[src/rtl/addsub_pkg.sv]
// Shared types and constants for the serial add/subtract unit.
package addsub_pkg;

   typedef enum logic [1:0] {
      IDLE = 2'd0,
      RUN  = 2'd1,
      DONE = 2'd2
   } state_t;

   localparam logic MODE_ADD = 1'b0;
   localparam logic MODE_SUB = 1'b1;

endpackage

[src/rtl/addsub_serial_if.sv]
// Start/done request bus of the serial add/subtract unit.
interface addsub_serial_if #(
   parameter int WIDTH = 8
) ();
   logic             start;
   logic             mode;
   logic [WIDTH-1:0] a;
   logic [WIDTH-1:0] b;
   logic             busy;
   logic             done;
   logic [WIDTH-1:0] sum;
   logic             carry;
   logic             overflow;
   logic             zero;

   modport master (
      output start, mode, a, b,
      input  busy, done, sum, carry, overflow, zero
   );

   modport slave (
      input  start, mode, a, b,
      output busy, done, sum, carry, overflow, zero
   );
endinterface

[src/rtl/addsub_digit.sv]
// Combinational DIGIT-bit ripple slice; B is inverted when subtracting.
module addsub_digit
   import addsub_pkg::*;
#(
   parameter int DIGIT = 1
) (
   input  logic [DIGIT-1:0] a_d,
   input  logic [DIGIT-1:0] b_d,
   input  logic             cin,
   input  logic             mode,
   output logic [DIGIT-1:0] s_d,
   output logic             cout,
   output logic             cin_msb
);

   logic [DIGIT-1:0] b_eff;
   logic             carry_chain;

   for (genvar gi = 0; gi < DIGIT; gi++) begin : g_beff
      assign b_eff[gi] = b_d[gi] ^ (mode == MODE_SUB);
   end

   // cin_msb ends up as the carry entering the top bit of the slice
   always_comb begin
      carry_chain = cin;
      cin_msb     = cin;
      s_d         = '0;
      for (int i = 0; i < DIGIT; i++) begin
         cin_msb     = carry_chain;
         s_d[i]      = a_d[i] ^ b_eff[i] ^ carry_chain;
         carry_chain = (a_d[i] & b_eff[i]) | (a_d[i] & carry_chain) | (b_eff[i] & carry_chain);
      end
      cout = carry_chain;
   end

endmodule

[src/rtl/addsub_serial.sv]
// Sequential add/subtract, DIGIT bits per clock, LSB digit first.
// Define ADDSUB_SAT_EN to clamp overflowing results to signed max/min.
module addsub_serial
   import addsub_pkg::*;
#(
   parameter int WIDTH = 8,
   parameter int DIGIT = 1
) (
   input logic            clk,
   input logic            rst_n,
   addsub_serial_if.slave bus
);

   localparam int N  = WIDTH / DIGIT;
   localparam int CW = (N > 1) ? $clog2(N) : 1;

   state_t           state, state_next;
   logic [CW-1:0]    cnt;
   logic [WIDTH-1:0] a_sh, b_sh, res_sh, res_next, sum_fin;
   logic             mode_r, cy_r;
   logic [WIDTH-1:0] sum_r;
   logic             carry_r, ovf_r, zero_r;
   logic [DIGIT-1:0] s_d;
   logic             cout, cin_msb, ovf_now;
   logic             busy, done, accept, step, last;

   addsub_digit #(.DIGIT(DIGIT)) u_digit (
      .a_d     (a_sh[DIGIT-1:0]),
      .b_d     (b_sh[DIGIT-1:0]),
      .cin     (cy_r),
      .mode    (mode_r),
      .s_d     (s_d),
      .cout    (cout),
      .cin_msb (cin_msb)
   );

   assign last    = (cnt == CW'(N - 1));
   assign ovf_now = cin_msb ^ cout;
   // New digit enters at the top so the final digit leaves the word LSB-aligned
   assign res_next = (res_sh >> DIGIT) | (WIDTH'(s_d) << (WIDTH - DIGIT));

`ifdef ADDSUB_SAT_EN
   always_comb begin
      sum_fin = res_next;
      if (ovf_now)
         sum_fin = res_next[WIDTH-1] ? {1'b0, {(WIDTH-1){1'b1}}} : {1'b1, {(WIDTH-1){1'b0}}};
   end
`else
   assign sum_fin = res_next;
`endif

   always_ff @(posedge clk or negedge rst_n) begin
      if (!rst_n) state <= IDLE;
      else        state <= state_next;
   end

   always_comb begin
      state_next = state;
      busy       = 1'b0;
      done       = 1'b0;
      accept     = 1'b0;
      step       = 1'b0;
      case (state)
         IDLE: begin
            if (bus.start) begin
               accept     = 1'b1;
               state_next = RUN;
            end
         end
         RUN: begin
            busy = 1'b1;
            step = 1'b1;
            if (last) state_next = DONE;
         end
         DONE: begin
            done = 1'b1;
            if (bus.start) begin
               accept     = 1'b1;
               state_next = RUN;
            end else begin
               state_next = IDLE;
            end
         end
         default: state_next = IDLE;
      endcase
   end

   always_ff @(posedge clk or negedge rst_n) begin
      if (!rst_n) begin
         cnt     <= '0;
         a_sh    <= '0;
         b_sh    <= '0;
         res_sh  <= '0;
         mode_r  <= MODE_ADD;
         cy_r    <= 1'b0;
         sum_r   <= '0;
         carry_r <= 1'b0;
         ovf_r   <= 1'b0;
         zero_r  <= 1'b0;
      end else if (accept) begin
         a_sh   <= bus.a;
         b_sh   <= bus.b;
         mode_r <= bus.mode;
         cy_r   <= bus.mode;
         cnt    <= '0;
      end else if (step) begin
         a_sh   <= a_sh >> DIGIT;
         b_sh   <= b_sh >> DIGIT;
         res_sh <= res_next;
         cy_r   <= cout;
         cnt    <= cnt + 1'b1;
         if (last) begin
            sum_r   <= sum_fin;
            carry_r <= cout;
            ovf_r   <= ovf_now;
            zero_r  <= (sum_fin == '0);
         end
      end
   end

   assign bus.busy     = busy;
   assign bus.done     = done;
   assign bus.sum      = sum_r;
   assign bus.carry    = carry_r;
   assign bus.overflow = ovf_r;
   assign bus.zero     = zero_r;

endmodule

[src/flat_wrapper.sv]
// flat-port wrapper written by rule: the top's interface ports become plain ports
module addsub_serial_flat import addsub_pkg::*;
#(
   parameter int WIDTH = 8,
   parameter int DIGIT = 1
)
  (clk, rst_n, bus_start, bus_mode, bus_a, bus_b, bus_busy, bus_done, bus_sum, bus_carry, bus_overflow, bus_zero);
  addsub_serial_if #(.WIDTH(WIDTH)) bus_i ();
  input logic clk;
  input logic rst_n;
  input wire logic [$bits(bus_i.start)-1:0] bus_start;
  input wire logic [$bits(bus_i.mode)-1:0] bus_mode;
  input wire logic [$bits(bus_i.a)-1:0] bus_a;
  input wire logic [$bits(bus_i.b)-1:0] bus_b;
  output wire logic [$bits(bus_i.busy)-1:0] bus_busy;
  output wire logic [$bits(bus_i.done)-1:0] bus_done;
  output wire logic [$bits(bus_i.sum)-1:0] bus_sum;
  output wire logic [$bits(bus_i.carry)-1:0] bus_carry;
  output wire logic [$bits(bus_i.overflow)-1:0] bus_overflow;
  output wire logic [$bits(bus_i.zero)-1:0] bus_zero;
  assign bus_i.start = bus_start;
  assign bus_i.mode = bus_mode;
  assign bus_i.a = bus_a;
  assign bus_i.b = bus_b;
  assign bus_busy = bus_i.busy;
  assign bus_done = bus_i.done;
  assign bus_sum = bus_i.sum;
  assign bus_carry = bus_i.carry;
  assign bus_overflow = bus_i.overflow;
  assign bus_zero = bus_i.zero;
  addsub_serial #(.WIDTH(WIDTH), .DIGIT(DIGIT)) u_core (.clk(clk), .rst_n(rst_n), .bus(bus_i));
endmodule
[config.mk]
export PLATFORM = ihp-sg13g2
export DESIGN_NAME = addsub_serial_flat
export DESIGN_NICKNAME = d
export VERILOG_FILES = /design/src/rtl/addsub_pkg.sv /design/src/rtl/addsub_serial_if.sv /design/src/rtl/addsub_digit.sv /design/src/rtl/addsub_serial.sv /design/src/flat_wrapper.sv
export SDC_FILE = /design/constraint.sdc
export NUM_CORES = 1
export LEC_CHECK = 0
export ABC_AREA = 1
export BUFFER_PORTS_ARGS = -buffer_cell sg13g2_buf_2
export CORE_MARGIN = 18
export CORE_UTILIZATION = 45
export CTS_BUF_LIST = sg13g2_buf_4 sg13g2_buf_8 sg13g2_buf_16
export DETAILED_ROUTE_END_ITERATION = 10
export GPL_TIMING_DRIVEN = 0
export PLACE_DENSITY = 0.68
export SLEW_MARGIN = 20
export SYNTH_ARGS = -nofsm -noshare
export SYNTH_HDL_FRONTEND = slang
export SYNTH_SLANG_ARGS = --single-unit
[constraint.sdc]
create_clock -name clk -period 1.8 [get_ports clk]
set_input_delay 0.36 -clock clk [delete_from_list [all_inputs] [get_ports clk]]
set_output_delay 0.36 -clock clk [all_outputs]
set_load 0.02 [all_outputs]
---- Word-level counts from Yosys, hierarchy flattened ----
Index checks and enable logic that the tools add are counted.
storage, ports and cells
  flip-flop bits (word level) ............. 42
  output and inout bits ................... 13
  word-level logic and storage cells ...... 51
operators by class
  reductions and logical operators ........ 7
  equality and inequality tests ........... 5
  multiplexer cells ....................... 16
  add/subtract/negate cells ............... 1
  bitwise operators ....................... 11
operators by type and width
  kind                 number
  $mux 8               4
  $logic_not 8->1      1
  $or 7x8->8           1
  $mux 1               7
  $mux 3               2
  $pmux 2 s3           1
  $mux 2               2
  $reduce_and 2->1     2
  $xor 1x1->1          4
  $add 3x1->3 const B  1
  $and 1x1->1          3
  $eq 3x3->1 const B   1
  $reduce_and 3->1     1
  $eq 2x1->1 const B   1
  $eq 2x2->1 const B   1
  $logic_not 2->1      1
  $ne 2x1->1 const B   1
  $ne 2x2->1 const B   1
  $or 1x1->1           2
  $reduce_bool 2->1    1
  $reduce_or 2->1      1
  $not 1->1            1

---- Depth between registers and ports, before layout ----
Gate-level depths: netlist (run 1).
  word-level depth ........................ 6
  mapped depth ............................ 9

---- Modules after synthesis ----
A second synthesis (run 1) with hierarchy kept.
second synthesis, totals
  cell total of the unflattened synthesis .. 229
  area total of the unflattened synthesis .. 3550.7 um^2
by module, submodules not included
  module         instances  seq. area each (um^2)  area an instance (um^2)  cells an instance
  addsub_serial  1          2008.5                 3421.9                   214
  addsub_digit   1          0.0                    128.8                    15

---- Worst setup path before layout (run 1) ----
No wires, ideal clock.
  path kind ............................... input to register
  start point ............................. input port bus_start
  end point ............................... register u_core.b_sh[4]
  arrival ................................. 0.790 ns
  path buffers ............................ 2
  path slack .............................. 0.883 ns
  stages .................................. 6
  cells stage by stage .................... nand2_2 -> inv_1 -> buf_4 -> buf_4 -> a22oi_1 -> o21ai_1
between the ends
  longest elaborated chain between the ends .. 3
  elaborated cells between the ends (all ways) .. 4
  classes of those cells .................. mux: 3; reduce/logical: 1
ends and longest elaborated chain
  what                                                RTL line                                  RTL
  from (decl)                                         flat_wrapper.sv:11                        input wire logic [$bits(bus_i.start)-1:0] bus_start;
  $mux 1 (*)                                          addsub_serial.sv:65, addsub_serial.sv:77
  $mux 1 (*)                                          --
  $mux 8 / $reduce_bool 2->1 (equally long branches)  --
  to (signal assigned)                                addsub_serial.sv:102                      b_sh <= bus.b;
  to (signal assigned)                                addsub_serial.sv:108                      b_sh <= b_sh >> DIGIT;
  to (decl)                                           addsub_serial.sv:19                       logic [WIDTH-1:0] a_sh, b_sh, res_sh, res_next, sum_fin;
Every way passes the cells marked *; elsewhere a longest branch is shown, timed or not.
A chain may end at the register's enable or synchronous reset.

---- Final worst setup path (run 1) ----
  start point ............................. register u_core.state[0]
  end point ............................... output port bus_busy
between the ends
  longest elaborated chain between the ends .. 2
ends and longest elaborated chain
  what                    RTL line             RTL
  from (decl)             addsub_serial.sv:17  state_t state, state_next;
  from (signal assigned)  addsub_serial.sv:54  else state <= state_next;
  $eq 2x1->1              addsub_serial.sv:63  case (state)
  $mux 1                  addsub_serial.sv:63
  to (decl)               flat_wrapper.sv:15   output wire logic [$bits(bus_i.busy)-1:0] bus_busy;
Every way passes these cells.

==> results of run 1 <==
[worst register-to-register path, stage by stage (launching register included)]
cell	delay, ps
dfrbpq_1	220
inv_2	50
nand2_2	80
inv_1	90
buf_4	110
buf_1	170
buf_4	150
buf_1	190
a22oi_1	100
o21ai_1	60
[registers in the layout, indices dropped and copies added, names as in the netlist, 2 cells and up]
register and flops:
u_core.b_sh 8, u_core.bus.sum 8, u_core.res_sh 7, u_core.state 2, u_core.cnt 3, u_core.a_sh 8
[worst max path at each step]
| stage | to | slack [ps] | cells after the start |
|---|---|---|---|
| after global placement | u_core.bus.sum[4]$_DFFE_PN0P_ | 690 | 1 |
| after detailed placement | u_core.b_sh[2]$_DFFE_PN0P_ | 320 | 9 |
| after floorplan | u_core.b_sh[4]$_DFFE_PN0P_ | 880 | 6 |
| after CTS | bus_busy | 360 | 5 |
| final | bus_busy | 380 | 5 |
| after global routing | bus_busy | 270 | 5 |
[cell usage after synthesis (all sizes together)]
library cell / n
dfrbpq: 41
inv: 30
o21ai: 28
nand2: 25
a22oi: 15
nor2: 14
a21oi: 12
buf: 8
nand3: 4
nand4: 2
nor2b: 2
nor3: 2
[logic make-up (layout without fill, tap and decap cells)]
kind of cell,after synthesis,count (layout)
AO/OA/AOI/OAI,55,55
buffers and inverters,38,100
flip-flops,41,41
AND/OR/NAND/NOR,49,49
[area by class of cell]
| cell class | instances | area (um2) |
|---|---|---|
| Buffer | 8 | 116 |
| Clock buffer | 9 | 131 |
| Clock inverter | 7 | 38.1 |
| Fill cell | 396 | 3220 |
| Inverter | 30 | 167 |
| Multi-Input combinational cell | 104 | 996 |
| Sequential cell | 41 | 2010 |
| Timing Repair Buffer | 46 | 392 |
[where the power goes]
group / total (mW) / internal [mW] / switching, mW
Clock: 0.407 / 0.195 / 0.212
Combinational: 1.01 / 0.394 / 0.614
Sequential: 1.94 / 1.80 / 0.139
Total: 3.36 / 2.39 / 0.964
[routing by layer]
layer / vias to the layer above / part of all wire [%] / track usage, %
Metal3: 18 / 43 / 9.13
Metal2: 621 / 55 / 14.4
Metal4: 0 / 1.4 / 0
Metal5: - / 0 / 0
Metal1: 757 / - / -
[through the flow]
| step | utilization (%) | area, um2 | hold WS, ps | setup slack, ps | cells |
|---|---|---|---|---|---|
| floorplan | - | 3290 | 268 | 883 | 183 |
| global placement | 50.6 | 3580 | 273 | 693 | 215 |
| detailed placement | 52.1 | 3680 | 282 | 321 | 229 |
| CTS | 54.5 | 3850 | 296 | 357 | 245 |
| global route | 54.5 | 3850 | 279 | 266 | 245 |
| finish | 54.5 | 3850 | 294 | 376 | 245 |
==> impl_results.md, run 1 <==
- H-tree levels: 3
- Area delta synth->final: 17.1%
- Crit. Startpoint: u_core.state[0]$_DFFE_PN0P_
- XOR/XNOR share of the synthesized area: 0%
- # Taps: 0
- Tmin final: 1420 ps
- CTS Sinks: 41
- Avg Synthesized Cell Area: 18.0 um2
- Starting Density: 46.5%
- Max-fanout violation count: 0
- Pleak: 222 nW
- Synthesized flop and latch total: 41
- Worst skew pair latency: 230 ps
- Inserted Clock Buffers: 9
- Commonest non-fill, non-tap cell in the layout: dfrbpq_1
- Worst IR Drop VDD: 0.00632 V
- CP delay by family, top: buffers and inverters
- Ant diodes: 0
- Post-CTS Hold Buffers: 0
- Die H: 121 um
- Grt ovf: 0
- Drt first-iter violations: 61
- Reg-to-Reg End: u_core.b_sh[2]$_DFFE_PN0P_
- Tightest Hold Check Type: register to register
- Post-CTS setup buffers: 0
- Register-to-register setup slack: 450 ps
- Distinct cells, synth: 20
- Wire length on Metal3: 2470 um
- Metal4 routed wirelength: 80 um
- DP HPWL: 4290 um
- Number of vias per cell: 5.70
- Final nets: 260
- Core ar.: 7070 um2
- PD cells: 873 nW/um2
- Setup Total Neg Slack: 0 ps
- WHS Endpoint: u_core.a_sh[7]$_DFFE_PN0P_
- Hold depth: 2
- Setup violations, final: 0
- Synth area leaders: dfrbpq_1, o21ai_1, a22oi_1
- Share of cells above drive strength 1: 29.4%
- First-pass GRT wire length: 8950 um
- Pre-antenna DRT Iters: 4
- CP bufs+invs: 4
- Std-Cell Rows: 22
- Worst stage delay on the critical path: 230 ps
- CP Capture Type: primary output
- Antenna Nets Post-Route: 0
- Yosys top cell by area: dfrbpq_1
- Cell Area, Synth: 3290 um2
- Most used cell, CP: buf_2
- CP Cell Sequence: inv_2 > nor2_2 > buf_2 > buf_1 > buf_2
- Run status: complete, no violations
- Pins Over Slew Limit: 0
- Total Power: 3.36 mW
- Max Cap Viol: 0
- Routed len/inst: 23.3 um
- RSZ-0062 raised after global routing: false
- Most frequent cells in the layout: dfrbpq_1, inv_1, buf_2
- Clk_skew: 5.16 ps
- Clk root buf: buf_4
- Final period util: 79.1%
- Die width: 121 um
- DRT Metal2 WL: 3160 um
- Clock slew at reported path FFs: 40 ps
- Largest family of logic cells by synthesized area: compound AO/OA/AOI/OAI gates
- IO Port Bufs: 32
- DRT Wirelength: 5710 um
- GR Util All Layers: 5.72%
- CTS tree: built
- Vias post-DR: 1396
- Post-cts resize count: 0
- Top cell type's share of synthesized area: 61.1%
- Register area share after synthesis: 61.1%
- Slew HR: 90.7%
- Die area: 14800 um2
- IO Pins: 33
- Routability cong.: 0.447
- Complex-gate fraction of the synthesized area: 17.1%
- Pin count of the biggest net entering global routing: 9
- Slowest CP cell: dfrbpq_1
- Critical path peak fanout: 8
- Worst slew pin tran: 234 ps
- WS Path Type: register to primary output
- WP data required: 1440 ps
- Setup crit start kind: register
- Ys Warns: 1
- Syn Inst Count: 183
- Achievable Freq: 702 MHz
- FF-to-FF Start: u_core.state[0]$_DFFE_PN0P_
- Hold Vio Cnt, Final: 0
- Clk buf depth: 2
- Drt drc: 0
- Vias in the first global route: 1497
- Worst reg2reg path depth: 9
- Simple-Gate Fraction of Synth Area: 13.1%
- Post-synthesis mux area share: 0%
- Hold Crit Start: u_core.a_sh[7]$_DFFE_PN0P_
- Worst path arrival time: 1060 ps
- Post-Syn Nets: 203
- Initial antenna violation count: 0
(Power assumes the default switching activity.)
==> inputs of run 2 (changes only) <==
Settings changed: PLACE_DENSITY 0.68 to 0.71.
Clock period 1.8 ns to 1.3 ns, I/O delays scaled along.
==> run 2 against run 1 <==
  * Clock skew hardly changed
  * Sequential power increased by 39%
  * Worst setup slack got worse by 270 ps
  * Flip-flop and latch count unchanged
  * Combinational power rose by 42%
==> impl_results.md, run 2 (synthesis results as in run 1) <==
- IO Port Bufs: 32 (unchanged)
- Area occupied by multi-input gates: 996 um2 (unchanged)
- Grt ovf: 0 (unchanged)
- Clock slew at reported path FFs: 50 ps (about the same)
- Hold Vio Cnt, Final: 0 (unchanged)
- Antenna Nets Post-Route: 0 (unchanged)
- Most frequent cells in the layout: dfrbpq_1, buf_2, inv_1
- H-tree levels: 3 (unchanged)
- Tightest Hold Check Type: primary input to register
- CP Capture Type: primary output
- Die H: 121 um (unchanged)
- Drt first-iter violations: 50 (-18%)
- Most used cell, CP: buf_2
- CTS Sinks: 41 (unchanged)
- Pleak: 217 nW (-2.1%)
- Clk_skew: 4.76 ps (-0.399 ps)
- WP data required: 1040 ps (-400 ps)
- Run status: complete, no violations
- Cells after DPL: 229 (unchanged)
- Std-Cell Rows: 22 (unchanged)
- Die area: 14800 um2 (unchanged)
- Storage cell area: 2010 um2 (about the same)
- Area delta synth->final: 17.7%
- CTS tree: built
- Slew HR: 90.4% (-0.27 points)
- Routability cong.: 0.452 (+1.0%)
- Achievable Freq: 838 MHz
- Clk root buf: buf_4
- Pre-antenna DRT Iters: 4 (unchanged)
- Drt drc: 0 (unchanged)
- # Taps: 0 (unchanged)
- Worst slew pin tran: 241 ps (+6.80 ps)
- Clk buf depth: 2 (unchanged)
- Inserted Clock Buffers: 9 (unchanged)
- Starting Density: 46.5% (unchanged)
- Setup violations, final: 0 (unchanged)
- Slowest CP cell: dfrbpq_2
- Final period util: 91.8%
- CP Cell Sequence: inv_2 > nor2_2 > buf_2 > buf_2 > buf_2
- First-pass GRT wire length: 9280 um (+3.7%)
- Initial antenna violation count: 0 (unchanged)
- Critical path peak fanout: 8 (unchanged)
- Die width: 121 um (unchanged)
- IO Pins: 33 (unchanged)
- Ant diodes: 0 (unchanged)
- Post-CTS Hold Buffers: 0 (unchanged)
- Routed len/inst: 23.6 um (+1.3%)
- Clock share of power: 12.1% (about the same)
- Share of cells above drive strength 1: 30.8% (+1.4 points)
- Post-Layout Cell Count: 247 (+0.82%)
- Commonest non-fill, non-tap cell in the layout: dfrbpq_1
- P_sw: 1.35 mW (+40%)
- Max Cap Viol: 0 (unchanged)
- Vias in the first global route: 1486 (-0.73%)
- Setup crit start kind: register
- Number of vias per cell: 5.71 (+0.26%)
- Pin count of the biggest net entering global routing: 9 (unchanged)
- Switching share of power: 28.8% (+0.041 points)
- PD cells: 1210 nW/um2 (+39%)
- DP HPWL: 4460 um (+3.8%)
- Setup Total Neg Slack: 0 ps (unchanged)
- Cell Area, Placed: 3680 um2 (unchanged)
- Worst path arrival time: 930 ps (-130 ps)
- DRT Wirelength: 5830 um (+2.1%)
- Sequential power share: 57.5% (-0.4 points)
- WS Path Type: register to primary output
- Worst stage delay on the critical path: 210 ps (-20 ps)
- GR Util All Layers: 5.89% (+0.16 points)
- P_int: 3.34 mW (+39%)
- Max-fanout violation count: 0 (unchanged)
- Fill count: 413 (+4.3%)
- Pins Over Slew Limit: 0 (unchanged)
- Core ar.: 7070 um2 (unchanged)
- Final nets: 262 (+0.77%)
- RSZ-0062 raised after global routing: false
- Tmin final: 1190 ps
- Final Instance Area: 3870 um2 (+0.57%)
- Worst skew pair latency: 230 ps (about the same)
- Vias post-DR: 1411 (+1.1%)
- Worst IR Drop VDD: 0.00559 V (-12%)
- Gate power share: 30.4% (+0.4 points)
run 2: repair_timing:
action                                  CTS  global route
hold endpoints to repair                  0             0
setup buffers                             0             2
endpoints found under the setup margin    7             7
pin swaps                                 0             1
resized for setup                         2             2
run 2: layout make-up:
| type | count | area share, % |
|---|---|---|
| inverter | 30 | 4.31 |
| clock buffer | 9 | 3.38 |
| multi-input combinational | 104 | 25.7 |
| buffer | 8 | 3.00 |
| timing repair buffer | 48 | 10.6 |
| clock inverter | 7 | 0.985 |
| sequential | 41 | 51.9 |
run 2: through the flow:
step                util (%)  total power, mW  worst slack (ps)  hold WS (ps)
global placement        50.6             4.03               283           273
floorplan                  -             3.64               483           268
CTS                     54.5             4.69              12.2           197
global route            54.8             4.97              12.4           207
finish                  54.8             4.68               107           207
detailed placement      52.1             4.12             -84.9           285
run 2: worst paths after layout:
check | start | end | slack (ps) | cells after the start
setup / recovery | u_core.state[0]$_DFFE_PN0P_ | bus_busy | 110 | 5
hold reg to reg | u_core.res_sh[2]$_DFFE_PN0P_ | u_core.res_sh[1]$_DFFE_PN0P_ | 290 | 2
min in group asynchronous | rst_n | u_core.res_sh[7]$_DFFE_PN0P_ | 400 | 2
setup reg to reg | u_core.cnt[0]$_DFFE_PN0P_ | u_core.bus.sum[7]$_DFFE_PN0P_ | 140 | 8
max in group asynchronous | rst_n | u_core.cnt[0]$_DFFE_PN0P_ | 570 | 3
hold / removal | bus_b[7] | u_core.b_sh[7]$_DFFE_PN0P_ | 210 | 3
run 2: worst max-delay path: cells and delay by family (launching register included):
kind / cells / cell delay [ps]
DFF: 1 / 210
and+or+nand+nor: 1 / 90
buffers and inverters: 4 / 390
run 2: routing by layer:
layer   global-route usage [%]  vias up  wire length (um)
Metal1                       -      759                 -
Metal2                    15.5      638              3360
Metal3                    8.81       14              2410
Metal5                       0        -                 0
Metal4                       0        0                54
run 2: power groups by stage:
stage / clock (mW) / sequential (mW) / combinational (mW)
floorplan: 0 / 2.76 / 0.878
global placement: 0 / 2.70 / 1.33
detailed placement: 0 / 2.72 / 1.40
CTS: 0.579 / 2.69 / 1.42
global route: 0.634 / 2.73 / 1.60
finish: 0.565 / 2.69 / 1.43
==> inputs of run 3 (changes only) <==
Settings changed: CORE_MARGIN 18 to 35, PLACE_DENSITY 0.71 to 0.68.
Clock period 1.3 ns to 1.2 ns, I/O delays scaled along.
==> run 3 against run 2 <==
  * Design area grew 0.94%
  * First-iteration DRC count increased by 84%
  * Die area increased by 64%
  * Sequential share of layout area down 0.48 points
  * Flip-flop and latch count unchanged
  * Register-to-register slack worse by 30 ps
  * Critical path type unchanged
  * Critical endpoint unchanged
  * Largest power group unchanged
==> impl_results.md, run 3 (synthesis results as in run 1) <==
- Run status: complete, no violations
- Std-Cell Rows: 21 (-4.5%)
- Routed len/inst: 25.4 um (+7.5%)
- Clk buf depth: 2 (unchanged)
- Critical path peak fanout: 8 (unchanged)
- Clk_skew: 2.28 ps (-2.49 ps)
- Grt ovf: 0 (unchanged)
- WS Path Type: register to primary output
- Die H: 155 um (+28%)
- Final period util: 92.1%
- P_sw: 1.47 mW (+9.2%)
- Worst IR Drop VDD: 0.00969 V (+73%)
- Cell Area, Placed: 3680 um2 (unchanged)
- Max Cap Viol: 0 (unchanged)
- Vias post-DR: 1397 (-0.99%)
- Tmin final: 1110 ps
- Number of vias per cell: 5.61 (-1.8%)
- Die width: 155 um (+28%)
- CTS Sinks: 41 (unchanged)
- PD cells: 1310 nW/um2 (+8.3%)
- # Taps: 0 (unchanged)
- WP data required: 960 ps (-80 ps)
- Switching share of power: 28.7% (about the same)
- Hold depth: 3 (unchanged)
- Setup crit start kind: register
- IO Port Bufs: 32 (unchanged)
- Metal4 routed wirelength: 72 um (+33%)
- Final nets: 264 (+0.76%)
- Pin count of the biggest net entering global routing: 9 (unchanged)
- Slew HR: 90.3% (-0.098 points)
- Pleak: 199 nW (-8.6%)
- Worst slew pin tran: 243 ps (+2.47 ps)
- Setup Total Neg Slack: 0 ps (unchanged)
- Pre-antenna DRT Iters: 4 (unchanged)
- Top sig layer: Metal4
- Ant diodes: 0 (unchanged)
- Register-to-register setup slack: 110 ps (-30 ps)
- Hold Vio Cnt, Final: 0 (unchanged)
- Area delta synth->final: 18.8%
- Clk root buf: buf_4
- Achievable Freq: 904 MHz
- Fill count: 372 (-9.9%)
- Routability cong.: 0.477 (+5.5%)
- Worst skew pair latency: 220 ps (about the same)
- DP HPWL: 4900 um (+9.9%)
- Die area: 24200 um2 (+64%)
- Final Instance Area: 3910 um2 (+0.94%)
- GR Util All Layers: 3.68% (-2.2 points)
- Antenna Nets Post-Route: 0 (unchanged)
- IO Pins: 33 (unchanged)
- CP Capture Type: primary output
- DRT Wirelength: 6320 um (+8.3%)
- H-tree levels: 3 (unchanged)
- Wire length on Metal3: 2880 um (+19%)
- Worst path arrival time: 870 ps (-60 ps)
- Clock share of power: 11.8% (-0.3 points)
- RSZ-0062 raised after global routing: false
- Drt drc: 0 (unchanged)
- Most frequent cells in the layout: dfrbpq_1, buf_2, inv_1
- Tightest Hold Check Type: primary input to register
- CTS tree: built
- Core ar.: 6740 um2 (-4.5%)
- Clock slew at reported path FFs: 40 ps (about the same)
- Setup violations, final: 0 (unchanged)
- Vias in the first global route: 1485 (-0.067%)
- DRT Metal2 WL: 3370 um (+0.15%)
- First-pass GRT wire length: 9810 um (+5.7%)
- Initial antenna violation count: 0 (unchanged)
- Share of cells above drive strength 1: 31.7% (+0.96 points)
- Worst reg2reg path depth: 9 (+1)
- Max-fanout violation count: 0 (unchanged)
- Commonest non-fill, non-tap cell in the layout: dfrbpq_1
- Starting Density: 48.7% (+2.2 points)
- Drt first-iter violations: 92 (+84%)
- Gate power share: 31.2% (+0.8 points)
- Sequential power share: 57.0% (-0.5 points)
- Pins Over Slew Limit: 0 (unchanged)
- Inserted Clock Buffers: 9 (unchanged)
- P_int: 3.65 mW (+9.3%)
- Final core utilization: 57.9% (+3.1 points)
==> run 3: cell types whose count changed in the layout (fill, tap and decap cells not counted) <==
cell | previous run | this run
buf_4 | 12 | 15
buf_1 | 14 | 13
==> run 3: critical path, stage by stage, from the launching register on <==
cell and delay (ps):
dfrbpq_2 210, inv_2 50, nor2_2 60, buf_2 90, buf_4 120, buf_2 110
==> run 3: routing by layer <==
layer / vias up / global-route usage, %
Metal4: 0 / 0
Metal2: 612 / 8.94
Metal5: - / 0
Metal1: 764 / -
Metal3: 21 / 6.05
==> run 3: through the flow <==
| stage | cells | hold slack, ps | total power [mW] | setup slack, ps |
|---|---|---|---|---|
| 6_report | 249 | 189 | 5.12 | 94.2 |
| 3_3_place_gp | 215 | 273 | 4.39 | 205 |
| 5_1_grt | 249 | 174 | 5.43 | 24.2 |
| 4_1_cts | 246 | 178 | 5.11 | 14.8 |
| 3_5_place_dp | 229 | 279 | 4.48 | -155 |
| 2_1_floorplan | 183 | 268 | 3.94 | 384 |
==> run 3: worst paths after layout <==
check | from | endpoint
setup / recovery | u_core.state[0]$_DFFE_PN0P_ | bus_busy
min in group asynchronous | rst_n | u_core.res_sh[5]$_DFFE_PN0P_
max in group asynchronous | rst_n | u_core.b_sh[0]$_DFFE_PN0P_
hold / removal | bus_mode | u_core.mode_r$_DFFE_PN0P_
setup reg to reg | u_core.state[0]$_DFFE_PN0P_ | u_core.b_sh[6]$_DFFE_PN0P_
hold reg to reg | u_core.res_sh[3]$_DFFE_PN0P_ | u_core.res_sh[2]$_DFFE_PN0P_
==> run 3: repair_timing <==
item,in CTS,in global routing
setup buffers,1,3
setup endpoints to repair,9,20
hold buffers,0,0
gates resized for setup,3,7
cloned,0,0
pin swaps,1,1
==> run 3: layout make-up <==
class,instances,area [um2],area share (%)
clock inverter,7,38.1,0.975
clock buffer,9,131,3.34
timing repair buffer,50,448,11.5
buffer,8,116,2.97
multi-input combinational,104,996,25.5
inverter,30,167,4.27
sequential,41,2010,51.5
==> run 3: power by group through the flow <==
stage | combinational [mW] | sequential, mW | clock (mW)
floorplan | 0.951 | 2.99 | 0
global placement | 1.47 | 2.92 | 0
detailed placement | 1.54 | 2.94 | 0
CTS | 1.57 | 2.92 | 0.619
global route | 1.81 | 2.96 | 0.659
finish | 1.59 | 2.92 | 0.606
